File: src/rtl/pc_fetch_unit_pkg.sv
// Shared definitions for the PC fetch unit: FSM states, fault codes and the
// default reset PC (also used by the next-PC logic on the other side).
package pc_fetch_unit_pkg;

  localparam logic [31:0] DEFAULT_RESET_PC = 32'h0000_3000;
  localparam int          TIMEOUT_W        = 16;

  typedef enum logic [2:0] {
    ST_IDLE  = 3'd0,
    ST_REQ   = 3'd1,
    ST_WAIT  = 3'd2,
    ST_HOLD  = 3'd3,
    ST_FAULT = 3'd4
  } state_e;

  localparam logic [1:0] FAULT_NONE     = 2'b00;
  localparam logic [1:0] FAULT_MISALIGN = 2'b01;
  localparam logic [1:0] FAULT_TIMEOUT  = 2'b10;

  // Instruction addresses must be word aligned.
  function automatic logic is_aligned(input logic [31:0] addr);
    return (addr[1:0] == 2'b00);
  endfunction

endpackage

File: src/rtl/pc_fetch_unit_timeout_ctr.sv
// Wait-cycle counter for an outstanding fetch. Cleared when the request is
// granted, advanced every WAIT cycle, and flags expiry on its last allowed
// cycle (count == TIMEOUT-1).
module pc_fetch_unit_timeout_ctr
  import pc_fetch_unit_pkg::*;
#(
  parameter int TIMEOUT = 16
) (
  input  logic clk,
  input  logic rst,
  input  logic clr_i,
  input  logic en_i,
  output logic expired_o
);

  localparam logic [TIMEOUT_W-1:0] LAST_CNT = TIMEOUT_W'(TIMEOUT - 1);

  logic [TIMEOUT_W-1:0] cnt_q;
  logic [TIMEOUT_W-1:0] cnt_d;

  // Next count: clear has priority over increment.
  always_comb begin
    cnt_d = cnt_q;
    if (clr_i) begin
      cnt_d = '0;
    end else if (en_i) begin
      cnt_d = cnt_q + TIMEOUT_W'(1);
    end
  end

  // Count register with synchronous reset.
  always_ff @(posedge clk) begin
    if (rst) begin
      cnt_q <= '0;
    end else begin
      cnt_q <= cnt_d;
    end
  end

  assign expired_o = (cnt_q == LAST_CNT);

endmodule

File: src/rtl/pc_fetch_unit.sv
// Program counter holder and instruction fetcher. Fetches the word at pc,
// presents it to decode until it retires, then loads the next PC.
//
// Handshakes:
//   imem_req/imem_gnt : request is offered while imem_req=1 (REQ state) and is
//                       accepted on the cycle imem_gnt=1; gnt is ignored when
//                       no request is offered.
//   imem_rvalid       : data is taken on the cycle rvalid=1 in WAIT only.
//   inst_valid/ready  : inst_out/pc_out are stable while inst_valid=1; the
//                       instruction retires on the cycle inst_valid=1 and
//                       inst_ready=1, which is the only cycle npc_in is used.
module pc_fetch_unit
  import pc_fetch_unit_pkg::*;
#(
  parameter logic [31:0] RESET_PC = DEFAULT_RESET_PC,
  parameter int          TIMEOUT  = 16
) (
  input  logic        clk,
  input  logic        rst,
  output logic        imem_req,
  output logic [31:0] imem_addr,
  input  logic        imem_gnt,
  input  logic        imem_rvalid,
  input  logic [31:0] imem_rdata,
  output logic        inst_valid,
  input  logic        inst_ready,
  output logic [31:0] inst_out,
  output logic [31:0] pc_out,
  input  logic [31:0] npc_in,
  output logic        fault,
  output logic [1:0]  fault_code,
  output logic [31:0] retire_cnt,
  output state_e      dbg_state_o
);

  state_e      state_q, state_d;
  logic [31:0] pc_q, pc_d;
  logic [31:0] inst_q, inst_d;
  logic [31:0] retire_cnt_q, retire_cnt_d;
  logic [1:0]  fault_code_q, fault_code_d;
  logic        ctr_clr;
  logic        ctr_en;
  logic        ctr_expired;

  pc_fetch_unit_timeout_ctr #(
    .TIMEOUT (TIMEOUT)
  ) u_timeout_ctr (
    .clk       (clk),
    .rst       (rst),
    .clr_i     (ctr_clr),
    .en_i      (ctr_en),
    .expired_o (ctr_expired)
  );

  // Next-state and datapath updates; every target defaults to holding.
  always_comb begin
    state_d      = state_q;
    pc_d         = pc_q;
    inst_d       = inst_q;
    retire_cnt_d = retire_cnt_q;
    fault_code_d = fault_code_q;
    ctr_clr      = 1'b0;
    ctr_en       = 1'b0;
    unique case (state_q)
      ST_IDLE: begin
        state_d = ST_REQ;
      end
      ST_REQ: begin
        if (imem_gnt) begin
          ctr_clr = 1'b1;
          state_d = ST_WAIT;
        end
      end
      ST_WAIT: begin
        ctr_en = 1'b1;
        // Data arriving on the last allowed cycle still counts.
        if (imem_rvalid) begin
          inst_d  = imem_rdata;
          state_d = ST_HOLD;
        end else if (ctr_expired) begin
          fault_code_d = FAULT_TIMEOUT;
          state_d      = ST_FAULT;
        end
      end
      ST_HOLD: begin
        if (inst_ready) begin
          // The instruction retires even when its successor is misaligned.
          retire_cnt_d = retire_cnt_q + 32'd1;
          if (is_aligned(npc_in)) begin
            pc_d    = npc_in;
            state_d = ST_REQ;
          end else begin
            fault_code_d = FAULT_MISALIGN;
            state_d      = ST_FAULT;
          end
        end
      end
      ST_FAULT: begin
        state_d = ST_FAULT;
      end
      default: begin
        state_d = ST_IDLE;
      end
    endcase
  end

  // State and datapath registers; reset overrides everything.
  always_ff @(posedge clk) begin
    if (rst) begin
      state_q      <= ST_IDLE;
      pc_q         <= RESET_PC;
      inst_q       <= '0;
      retire_cnt_q <= '0;
      fault_code_q <= FAULT_NONE;
    end else begin
      state_q      <= state_d;
      pc_q         <= pc_d;
      inst_q       <= inst_d;
      retire_cnt_q <= retire_cnt_d;
      fault_code_q <= fault_code_d;
    end
  end

  assign imem_req    = (state_q == ST_REQ);
  assign imem_addr   = pc_q;
  assign inst_valid  = (state_q == ST_HOLD);
  assign inst_out    = inst_q;
  assign pc_out      = pc_q;
  assign fault       = (state_q == ST_FAULT);
  assign fault_code  = fault_code_q;
  assign retire_cnt  = retire_cnt_q;
  assign dbg_state_o = state_q;

endmodule

File: config.mk
export PLATFORM = asap7
export DESIGN_NAME = pc_fetch_unit
export DESIGN_NICKNAME = d
export VERILOG_FILES = /design/src/rtl/pc_fetch_unit_pkg.sv /design/src/rtl/pc_fetch_unit_timeout_ctr.sv /design/src/rtl/pc_fetch_unit.sv
export SDC_FILE = /design/constraint.sdc
export NUM_CORES = 1
export LEC_CHECK = 0
export ABC_AREA = 1
export ABC_CLOCK_PERIOD_IN_PS = 318
export BUFFER_PORTS_ARGS = -buffer_cell BUFx3_ASAP7_75t_R
export CORE_MARGIN = 0.5
export CORE_UTILIZATION = 30
export CORNER = TC
export DETAILED_ROUTE_END_ITERATION = 12
export GPL_TIMING_DRIVEN = 0
export PLACE_DENSITY_LB_ADDON = 0.08
export SYNTH_ARGS = -nofsm -noshare
export SYNTH_HDL_FRONTEND = slang
export SYNTH_SLANG_ARGS = --single-unit
File: constraint.sdc
# times in ps, capacitances in fF
create_clock -name clk -period 318 [get_ports clk]
set_clock_uncertainty 15 [all_clocks]
set_input_delay 31.8 -clock clk [delete_from_list [all_inputs] [get_ports clk]]
set_output_delay 31.8 -clock clk [all_outputs]
set_load 1 [all_outputs]
==> summary.txt, run 1 <==
Routing
  • Post-route ant nets: 0
  • Iter 0 DRT Violations: 74
  • Vias per cell: 5.823
  • Via count: 7320
  • Routed len/inst: 1.768 um
  • DRC viols: 0
  • Final wirelength: 2223 um
  • First drt pass iteration count: 3

Synth
  • Mapped Nets: 812
  • Yosys reg bits: 117
  • Mapped Area: 89.17 sq um
  • Post-synthesis sequential area ratio: 0.3826
  • Unique masters post-synth: 29
  • Synth Area per Inst: 0.1200 sq um
  • Post-synthesis instance total: 743
  • Synth Warn #: 1

Clock network
  • CTS tree: built
  • H-tree lvl count: 4
  • TritonCTS Buffers: 17
  • Clock tree sinks: 117
  • Clk slew on worst S/H paths: 15 ps
  • Worst-skew pair later-pin latency: 84 ps
  • Root buf cell: BUFx4
  • Longest Clk Path Bufs: 2
  • Post-CTS Setup Bufs: 0

Power
  • Clock power share: 0.361
  • Sw power: 0.4036 mW
  • Switching part of the total power: 0.2871
  • Combinational fraction of design power: 0.259
  • Register share of total power: 0.380
  • Final Total Pwr: 1.406 mW
  • P_int: 1.002 mW
  • Cell Pwr Density: 11040 nW/um^2
  • VDD IR max: 3.040 mV
  • P_leak: 132.1 nW

Floorplanning
  • Die H: 18.24 um
  • Die area: 332.7 sq um
  • Num ports: 205
  • FP Rows: 63
  • Core area: 292.1 sq um
  • Die Wd: 18.24 um
  • Initial Util: 0.3053

Min path
  • Hold Path Depth: 6
  • Min-delay worst type: in -> reg

Setup path
  • Setup crit start kind: flop
  • Crit path max fanout: 10
  • Data required time of the critical path: 374 ps
  • Setup CP Type: reg -> reg
  • Crit path capture type: flop
  • Cells on worst reg2reg path: 10
  • Critical path arrival: 363 ps

Global route
  • Gr ovfl total: 0
  • Vias in the first global route: 7011
  • Largest net degree at the start of global routing: 17
  • Overall Global Routing Usage: 0.08217
  • First-pass GRT wire length: 3508 um

Finish
  • Filler cell count: 1564
  • Commonest non-fill, non-tap cell in the layout: BUFx3
  • Synthesis-to-finish area growth: 42.76%
  • Commonest non-fill, non-tap cells in the layout: 208 x BUFx3, 207 x BUFx2, 132 x INVx1, 128 x OA21x2, 116 x DFFHQNx1
  • Non-filler cells, final: 1257
  • Layout Nets: 1187
  • Antenna Diode Count: 0
  • Fraction of layout cells with a size suffix above 1: 0.5526

STA
  • Final setup viols: 0
  • Setup TNS: 0 ps
  • Min cycle time layout: 307.7 ps
  • Final period utilization: 0.9677
  • Worst slew margin: 0.7677
  • Setup ws final: 10.28 ps
  • Max-slew violations: 0
  • Final Hold Fails: 0
  • Fmax: 3250 MHz
  • Unrepaired setup endpoints after global routing: false
  • Worst Tran Pin Value: 74.33 ps

Placement
  • Gpl congestion: 0.5193
  • Worst slack, placed: 14.69 ps
  • Port Buffers: 204
  • Cells after DPL: 1073
  • Post-DP HPWL: 1664 um

Job
  • Max Cap Viol: 0

Outcome
  • Status: complete, no violations
[registers in the layout (all words and copies together), names as in the netlist]
register             cells
retire_cnt              32
imem_addr               32
u_timeout_ctr.cnt_q     16
dbg_state_o              3
inst_out                32
fault_code               2
[per-stage QoR]
stage          utilization  instance area, sq um  hold slack [ps]
3_5_place_dp        0.3790                 110.7            43.85
5_1_grt             0.4358                 127.3          0.02801
2_1_floorplan            -                 89.17            23.29
6_report            0.4358                 127.3            3.168
4_1_cts             0.4313                 126.0           0.1301
3_3_place_gp        0.3790                 110.7            43.02
[worst paths after layout]
kind / startpoint / endpoint / slack [ps]
max: dbg_state_o[1] / imem_addr[9] / 10
min: rst / u_timeout_ctr.cnt_q[15] / 3
max reg2reg: dbg_state_o[1] / imem_addr[9] / 10
min reg2reg: retire_cnt[10] / retire_cnt[10] / 44
[final cells by class]
cell class	instances	area, sq um	area share
repair buffers	356	28.93	0.2272
well taps	126	3.674	0.02886
clock inverters	11	1.268	0.009964
plain buffers	61	4.651	0.03654
inverters	138	6.153	0.04833
flip-flops and latches	117	34.13	0.2681
clock buffers	21	4.243	0.03333
multi-input cells	427	44.25	0.3476
[routing by layer]
layer | GRT usage | up-vias | routed length (um) | share of wire
M4 | 0.02521 | 115 | 135 | 0.061
M7 | 0 | - | 0 | 0
M6 | 0 | 0 | 0 | 0
M3 | 0.1538 | 318 | 995 | 0.45
M5 | 0.02435 | 2 | 79 | 0.036
M2 | 0.1992 | 3817 | 1013 | 0.46
M1 | - | 3068 | - | -
[critical path, stage by stage (launching register included)]
cell	delay [ps]
DFFHQNx1	76
INVx3	17
AND3x2	23
BUFx6f	20
NAND2x2	15
NOR2x2	17
INVx2	18
BUFx3	29
OA21x2	26
BUFx2	17
OA21x2	20
[cells in the mapped netlist]
master	n	share of area
AND3x2	1	0.0011
OA211x2	5	0.0065
AND2x4	2	0.0033
NOR2x1	71	0.070
BUFx3	4	0.0039
INVx1	132	0.065
AOI211x1	2	0.0039
AOI21x1	25	0.033
NOR3x2	1	0.0033
OR2x2	1	0.00098
NAND3x1	16	0.029
NOR3x1	8	0.014
OR3x1	3	0.0029
AND3x1	25	0.025
AND4x1	6	0.0069
BUFx6f	2	0.0033
DFFHQNx1	117	0.38
BUFx2	55	0.045
NAND2x2	8	0.013
OA21x2	128	0.15
XOR2x2	2	0.0036
OAI21x1	24	0.031
AND2x2	13	0.013
OR4x1	2	0.0023
INVx3	2	0.0016
NAND2x1	60	0.059
AO21x1	16	0.016
NOR2x2	8	0.013
INVx2	4	0.0026
[cell families after synthesis]
family	Yosys count	share of synthesized area
simple gates	225	0.2559
flops	117	0.3826
compound gates	200	0.2368
buf+inv	199	0.1212
xor+xnor	2	0.003597
[what timing repair did]
action,CTS,global route
setup endpoints to repair,0,1
resized for setup,0,1
endpoints found under the hold margin,74,18
hold buffers,134,18
[power groups by stage]
stage	logic, mW	registers [mW]	clock network, mW
global route	0.382	0.535	0.530
global placement	0.331	0.549	0
detailed placement	0.330	0.548	0
floorplan	0.215	0.547	0
finish	0.364	0.534	0.508
CTS	0.363	0.534	0.517
Power figures use the tool's default switching activity.
==> inputs of run 2 (changes only) <==
--- a/config.mk
+++ b/config.mk
@@ -7,7 +7,7 @@
 export LEC_CHECK = 0
 export ABC_AREA = 1
 export ABC_CLOCK_PERIOD_IN_PS = 318
-export BUFFER_PORTS_ARGS = -buffer_cell BUFx3_ASAP7_75t_R
+export BUFFER_PORTS_ARGS = -buffer_cell BUFx2_ASAP7_75t_R
 export CORE_MARGIN = 0.5
 export CORE_UTILIZATION = 30
 export CORNER = TC
@@ -17,3 +17,4 @@
 export SYNTH_ARGS = -nofsm -noshare
 export SYNTH_HDL_FRONTEND = slang
 export SYNTH_SLANG_ARGS = --single-unit
+export TNS_END_PERCENT = 1
==> run 2 against run 1 <==
Fmax grew 1.5%. Cell area is 1.5% lower. Critical path depth is 1 lower. Die area did not move. Critical path type unchanged. Routed wire length fell by 0.49%. Non-clock buffer count fell by 4. Global-route usage fell by 0.11 points.
==> summary.txt, run 2 (synthesis results as in run 1) <==
Routing
  • Post-route ant nets: 0 (unchanged)
  • M4 Wirelength: 138 um (+2.2%)
  • Routed len/inst: 1.765 um (-0.18%)
  • Via count: 7188 (-1.8%)
  • First drt pass iteration count: 3 (unchanged)
  • Final wirelength: 2212 um (-0.49%)
  • M2 WL: 1033 um (+2.0%)
  • DRC viols: 0 (unchanged)
  • Iter 0 DRT Violations: 97 (+31%)
  • Vias per cell: 5.737 (-1.5%)
  • M3 routed WL: 965 um (-3.0%)

Setup path
  • Cells on worst reg2reg path: 9 (-1)
  • Data required time of the critical path: 372 ps (-2 ps)
  • R2r startpoint: dbg_state_o[1]
  • FF-to-FF End: retire_cnt[16]
  • Setup CP Type: reg -> reg
  • Crit path max fanout: 8 (-2)
  • Critical path endpoint: retire_cnt[16]
  • Critical path arrival: 357 ps (-6 ps)
  • Crit path capture type: flop
  • Flop2flop setup slack: 15 ps (+4 ps)
  • Setup crit start kind: flop
  • Critical path startpoint: dbg_state_o[1]

Power
  • P_leak: 122.0 nW (-7.6%)
  • VDD IR max: 3.513 mV (+16%)
  • Cell Pwr Density: 11540 nW/um^2 (+4.5%)

Clock network
  • Worst-skew pair later-pin latency: 84 ps (about the same)
  • TritonCTS Buffers: 17 (unchanged)
  • Clock tree sinks: 117 (unchanged)
  • Clk slew on worst S/H paths: 15 ps (about the same)
  • # resized after CTS: 0 (unchanged)
  • Longest Clk Path Bufs: 2 (unchanged)
  • Hold_buf cts: 134 (unchanged)
  • H-tree lvl count: 4 (unchanged)
  • Root buf cell: BUFx4
  • CTS tree: built
  • Post-CTS Setup Bufs: 0 (unchanged)

Placement
  • Port Buffers: 204 (unchanged)
  • Gpl congestion: 0.5249 (+1.1%)
  • Post-DP HPWL: 1659 um (-0.26%)
  • Placed cell area: 107.7 sq um (-2.7%)

Finish
  • Commonest non-fill, non-tap cells in the layout: 407 x BUFx2, 132 x INVx1, 128 x OA21x2, 117 x DFFHQNx1, 71 x NOR2x1
  • Filler cell count: 1606 (+2.7%)
  • Fraction of layout cells with a size suffix above 1: 0.5501 (-0.002475)
  • Antenna Diode Count: 0 (unchanged)
  • Commonest non-fill, non-tap cell in the layout: BUFx2
  • Design Area, Final: 125.4 sq um (-1.5%)
  • Synthesis-to-finish area growth: 40.62%
  • Area taken by multi-input logic gates: 44.25 sq um (unchanged)
  • FF+latch area: 34.12 sq um (about the same)
  • Layout Nets: 1183 (-0.34%)

STA
  • WHS: 3.439 ps (+0.2711 ps)
  • Fmax: 3297 MHz (+1.5%)
  • Min cycle time layout: 303.3 ps (-4.418 ps)
  • Worst slew margin: 0.7680 (about the same)
  • Unrepaired setup endpoints after global routing: false
  • Worst Tran Pin Value: 74.23 ps (-0.09439 ps)
  • Final Hold Fails: 0 (unchanged)
  • Final period utilization: 0.9538 (-0.01389)
  • Setup TNS: 0 ps (unchanged)
  • Final setup viols: 0 (unchanged)
  • Max-slew violations: 0 (unchanged)

Global route
  • Gr ovfl total: 0 (unchanged)
  • First-pass GRT wire length: 3462 um (-1.3%)
  • Vias in the first global route: 6806 (-2.9%)
  • Overall Global Routing Usage: 0.08111 (-0.001060)
  • Largest net degree at the start of global routing: 17 (unchanged)

Floorplanning
  • FP Rows: 63 (unchanged)
  • Die Wd: 18.24 um (unchanged)
  • Die area: 332.7 sq um (unchanged)
  • Initial Util: 0.3053 (unchanged)
  • Num ports: 205 (unchanged)
  • Die H: 18.24 um (unchanged)
  • Core area: 292.1 sq um (unchanged)

Outcome
  • Status: complete, no violations

Job
  • Max Cap Viol: 0 (unchanged)

Min path
  • Min-delay worst type: in -> reg
-- run 2: cell types whose count changed in the layout (fill, tap and decap cells not counted), moves of 2 or more --
cell and delta:
BUFx3 -204, BUFx2 +200, BUFx24 +2, BUFx4f -2, CKINVDCx5p33 +2, INVx3 -2
-- run 2: layer usage --
layer  GRT usage  vias up
M6             0        0
M4       0.02591      110
M5       0.02375        2
M1             -     3060
M2        0.2005     3700
M3        0.1480      316
M7             0        -
-- run 2: worst min-delay path by stage --
| stage | endpoint | startpoint | depth (start not counted) | slack [ps] |
|---|---|---|---|---|
| after CTS | inst_out[21] | imem_rdata[21] | 5 | 1 |
| after global placement | retire_cnt[10] | retire_cnt[10] | 1 | 43 |
| final | u_timeout_ctr.cnt_q[13] | rst | 6 | 3 |
| after floorplan | dbg_state_o[0] | imem_rvalid | 2 | 23 |
| after detailed placement | retire_cnt[10] | retire_cnt[10] | 1 | 44 |
| after global routing | inst_out[6] | imem_rdata[6] | 5 | 0.02 |
-- run 2: area by class of cell --
cell class,count,share of cell area
clock inverter,11,0.01593
tap,126,0.02930
timing repair buffer,352,0.2047
multi-input combinational,427,0.3529
buffer,61,0.03709
clock buffer,21,0.03895
inverter,138,0.04907
sequential,117,0.2721
-- run 2: report_power, final --
group          switching, mW  leakage, nW  total (mW)  internal [mW]
combinational          0.167         87.4       0.338          0.172
clock                  0.227         8.93       0.575          0.348
sequential            0.0199         25.7       0.533          0.513
-- run 2: worst max-delay path, cell delays in order (launching register included) --
cell	delay, ps
DFFHQNx1	76
INVx3	17
AND3x2	22
BUFx6f	20
NAND2x2	29
NOR3x2	30
NAND2x2	23
NOR2x2	18
AND2x4	24
NOR2x2	9
-- run 2: metrics by stage --
stage               utilization  setup WS (ps)  total power, mW  cells
floorplan                     -          37.84           0.7613    743
global placement         0.3688          12.16           0.8562   1073
detailed placement       0.3688          13.31           0.8553   1073
CTS                      0.4258          14.41            1.456   1239
global route             0.4293          1.219            1.490   1253
finish                   0.4293          14.70            1.447   1253
==> inputs of run 3 (changes only) <==
==> constraint.sdc (replaced) <==
# times in ps, capacitances in fF
create_clock -name clk -period 318 [get_ports clk]
set_clock_uncertainty 15 [all_clocks]
set_input_delay 31.8 -clock clk [delete_from_list [all_inputs] [get_ports clk]]
set_output_delay 31.8 -clock clk [all_outputs]
set_load 10 [all_outputs]
==> run 3 against run 2 <==
Sequential cell count stayed put. Sequential share of layout area hardly changed. Cell area is 0.17% higher. Largest cell class unchanged. Clock-buffer cell count did not move. Die area unchanged. Largest power group unchanged. Global-route usage is essentially flat. Hold slack got worse by 0.076 ps. Worst setup slack improved by 2.1 ps. Register-to-register slack better by 6 ps. Critical path depth is 5 lower. Clock power hardly changed.
==> summary.txt, run 3 (synthesis results as in run 1) <==
Setup path
  • Critical path arrival: 254 ps (-103 ps)
  • R2r startpoint: dbg_state_o[0]
  • Setup CP Type: reg -> out
  • Flop2flop setup slack: 21 ps (+6 ps)
  • Cells on worst reg2reg path: 9 (unchanged)
  • Critical path startpoint: dbg_state_o[1]
  • Critical path endpoint: inst_valid
  • Data required time of the critical path: 271 ps (-101 ps)
  • FF-to-FF End: fault_code[1]
  • Crit path capture type: output pin
  • Crit path max fanout: 4 (-4)
  • Setup crit start kind: flop

Clock network
  • Root buf cell: BUFx4
  • CTS tree: built
  • Worst-skew pair later-pin latency: 84 ps (about the same)
  • Clk slew on worst S/H paths: 18 ps (+3 ps)
  • Clock tree sinks: 117 (unchanged)
  • TritonCTS Buffers: 17 (unchanged)
  • H-tree lvl count: 4 (unchanged)
  • Longest Clk Path Bufs: 2 (unchanged)

Routing
  • DRC viols: 0 (unchanged)
  • Via count: 7190 (+0.028%)
  • Final wirelength: 2213 um (about the same)
  • Iter 0 DRT Violations: 76 (-22%)
  • First drt pass iteration count: 4 (+1)
  • Routed len/inst: 1.763 um (-0.11%)
  • Vias per cell: 5.729 (-0.13%)
  • Post-route ant nets: 0 (unchanged)

Power
  • Clock power share: 0.356 (-0.042)
  • P_int: 1.043 mW (+0.92%)
  • Final Total Pwr: 1.616 mW (+12%)
  • Register share of total power: 0.328 (-0.040)
  • P_leak: 122.5 nW (+0.38%)
  • Combinational fraction of design power: 0.315 (+0.081)
  • VDD IR max: 3.525 mV (+0.34%)
  • Switching part of the total power: 0.3545 (+0.06886)
  • Cell Pwr Density: 12860 nW/um^2 (+11%)
  • Sw power: 0.5728 mW (+39%)

Global route
  • Largest net degree at the start of global routing: 17 (unchanged)
  • Overall Global Routing Usage: 0.08109 (about the same)
  • First-pass GRT wire length: 3460 um (about the same)
  • Gr ovfl total: 0 (unchanged)
  • Vias in the first global route: 6799 (-0.10%)

Min path
  • Min-delay worst type: in -> reg

STA
  • Min cycle time layout: 301.2 ps (-2.110 ps)
  • Max-slew violations: 0 (unchanged)
  • Final Hold Fails: 0 (unchanged)
  • WHS: 3.363 ps (-0.07603 ps)
  • Final setup viols: 0 (unchanged)
  • Setup TNS: 0 ps (unchanged)
  • Final period utilization: 0.9471 (-0.006636)
  • Unrepaired setup endpoints after global routing: false
  • Fmax: 3320 MHz (+0.70%)
  • Worst slew margin: 0.7697 (+0.001664)
  • Worst Tran Pin Value: 73.70 ps (-0.5323 ps)

Finish
  • Filler cell count: 1612 (+0.37%)
  • Fraction of layout cells with a size suffix above 1: 0.5518 (+0.001683)
  • Commonest non-fill, non-tap cells in the layout: 405 x BUFx2, 132 x INVx1, 128 x OA21x2, 116 x DFFHQNx1, 71 x NOR2x1
  • Finished Core Util: 0.4300 (+0.0007490)
  • Commonest non-fill, non-tap cell in the layout: BUFx2
  • Design Area, Final: 125.6 sq um (+0.17%)
  • Layout Nets: 1185 (+0.17%)
  • Antenna Diode Count: 0 (unchanged)
  • Synthesis-to-finish area growth: 40.86%

Floorplanning
  • Num ports: 205 (unchanged)
  • FP Rows: 63 (unchanged)
  • Die H: 18.24 um (unchanged)
  • Initial Util: 0.3053 (unchanged)
  • Core area: 292.1 sq um (unchanged)
  • Die Wd: 18.24 um (unchanged)
  • Die area: 332.7 sq um (unchanged)

Outcome
  • Status: complete, no violations

Placement
  • Port Buffers: 204 (unchanged)
  • Gpl congestion: 0.5249 (unchanged)
  • Post-DP HPWL: 1659 um (unchanged)
  • Placed cell area: 107.7 sq um (unchanged)

Job
  • Max Cap Viol: 0 (unchanged)
==> run 3: power by group through the flow <==
stage | clock (mW) | combinational [mW] | sequential (mW)
final | 0.575 | 0.510 | 0.531
after global routing | 0.599 | 0.528 | 0.531
after CTS | 0.584 | 0.503 | 0.532
after detailed placement | 0 | 0.467 | 0.548
after global placement | 0 | 0.467 | 0.549
after floorplan | 0 | 0.373 | 0.547
==> run 3: how the worst min path moves through the flow <==
stage / from / endpoint / slack [ps] / cells after the start
after floorplan: imem_rvalid / dbg_state_o[0] / 23 / 2
after global placement: retire_cnt[10] / retire_cnt[10] / 43 / 1
after detailed placement: retire_cnt[10] / retire_cnt[10] / 44 / 1
after CTS: imem_rdata[21] / inst_out[21] / 1 / 5
after global routing: imem_rdata[6] / inst_out[6] / 0.02 / 5
final: npc_in[19] / imem_addr[19] / 3 / 5
==> run 3: per-stage QoR <==
| step | setup slack (ps) | instances |
|---|---|---|
| 2_1_floorplan | 2.382 | 743 |
| 6_report | 16.81 | 1255 |
| 3_3_place_gp | 12.16 | 1073 |
| 5_1_grt | 6.590 | 1255 |
| 4_1_cts | 5.622 | 1239 |
| 3_5_place_dp | 13.31 | 1073 |
==> run 3: timing repair <==
action,CTS,global route
hold buffers,133,14
setup buffers,1,2
cloned,0,0
setup endpoints to repair,1,1
hold endpoints to repair,73,14
gates resized for setup,2,0
==> run 3: final cells by class <==
| class | instances | area (sq um) | area share |
|---|---|---|---|
| plain buffers | 61 | 4.651 | 0.03703 |
| multi-input cells | 427 | 44.25 | 0.3523 |
| repair buffers | 354 | 25.86 | 0.2059 |
| clock inverters | 11 | 1.997 | 0.01590 |
| well taps | 126 | 3.674 | 0.02925 |
| inverters | 138 | 6.153 | 0.04898 |
| flip-flops and latches | 117 | 34.13 | 0.2717 |
| clock buffers | 21 | 4.884 | 0.03889 |
==> run 3: layer usage <==
metal | vias to the layer above | wire (um) | part of all wire | track usage
M1 | 3064 | - | - | -
M2 | 3698 | 1038 | 0.47 | 0.2006
M3 | 314 | 964 | 0.44 | 0.1479
M4 | 112 | 133 | 0.060 | 0.02591
M5 | 2 | 76 | 0.034 | 0.02375
M6 | 0 | 0 | 0 | 0
M7 | - | 0 | 0 | 0
==> run 3: critical path: stages, from the launching register on <==
cell      delay, ps
DFFHQNx2         69
INVx3            16
AND3x2           30
BUFx6f           21
BUFx3            32
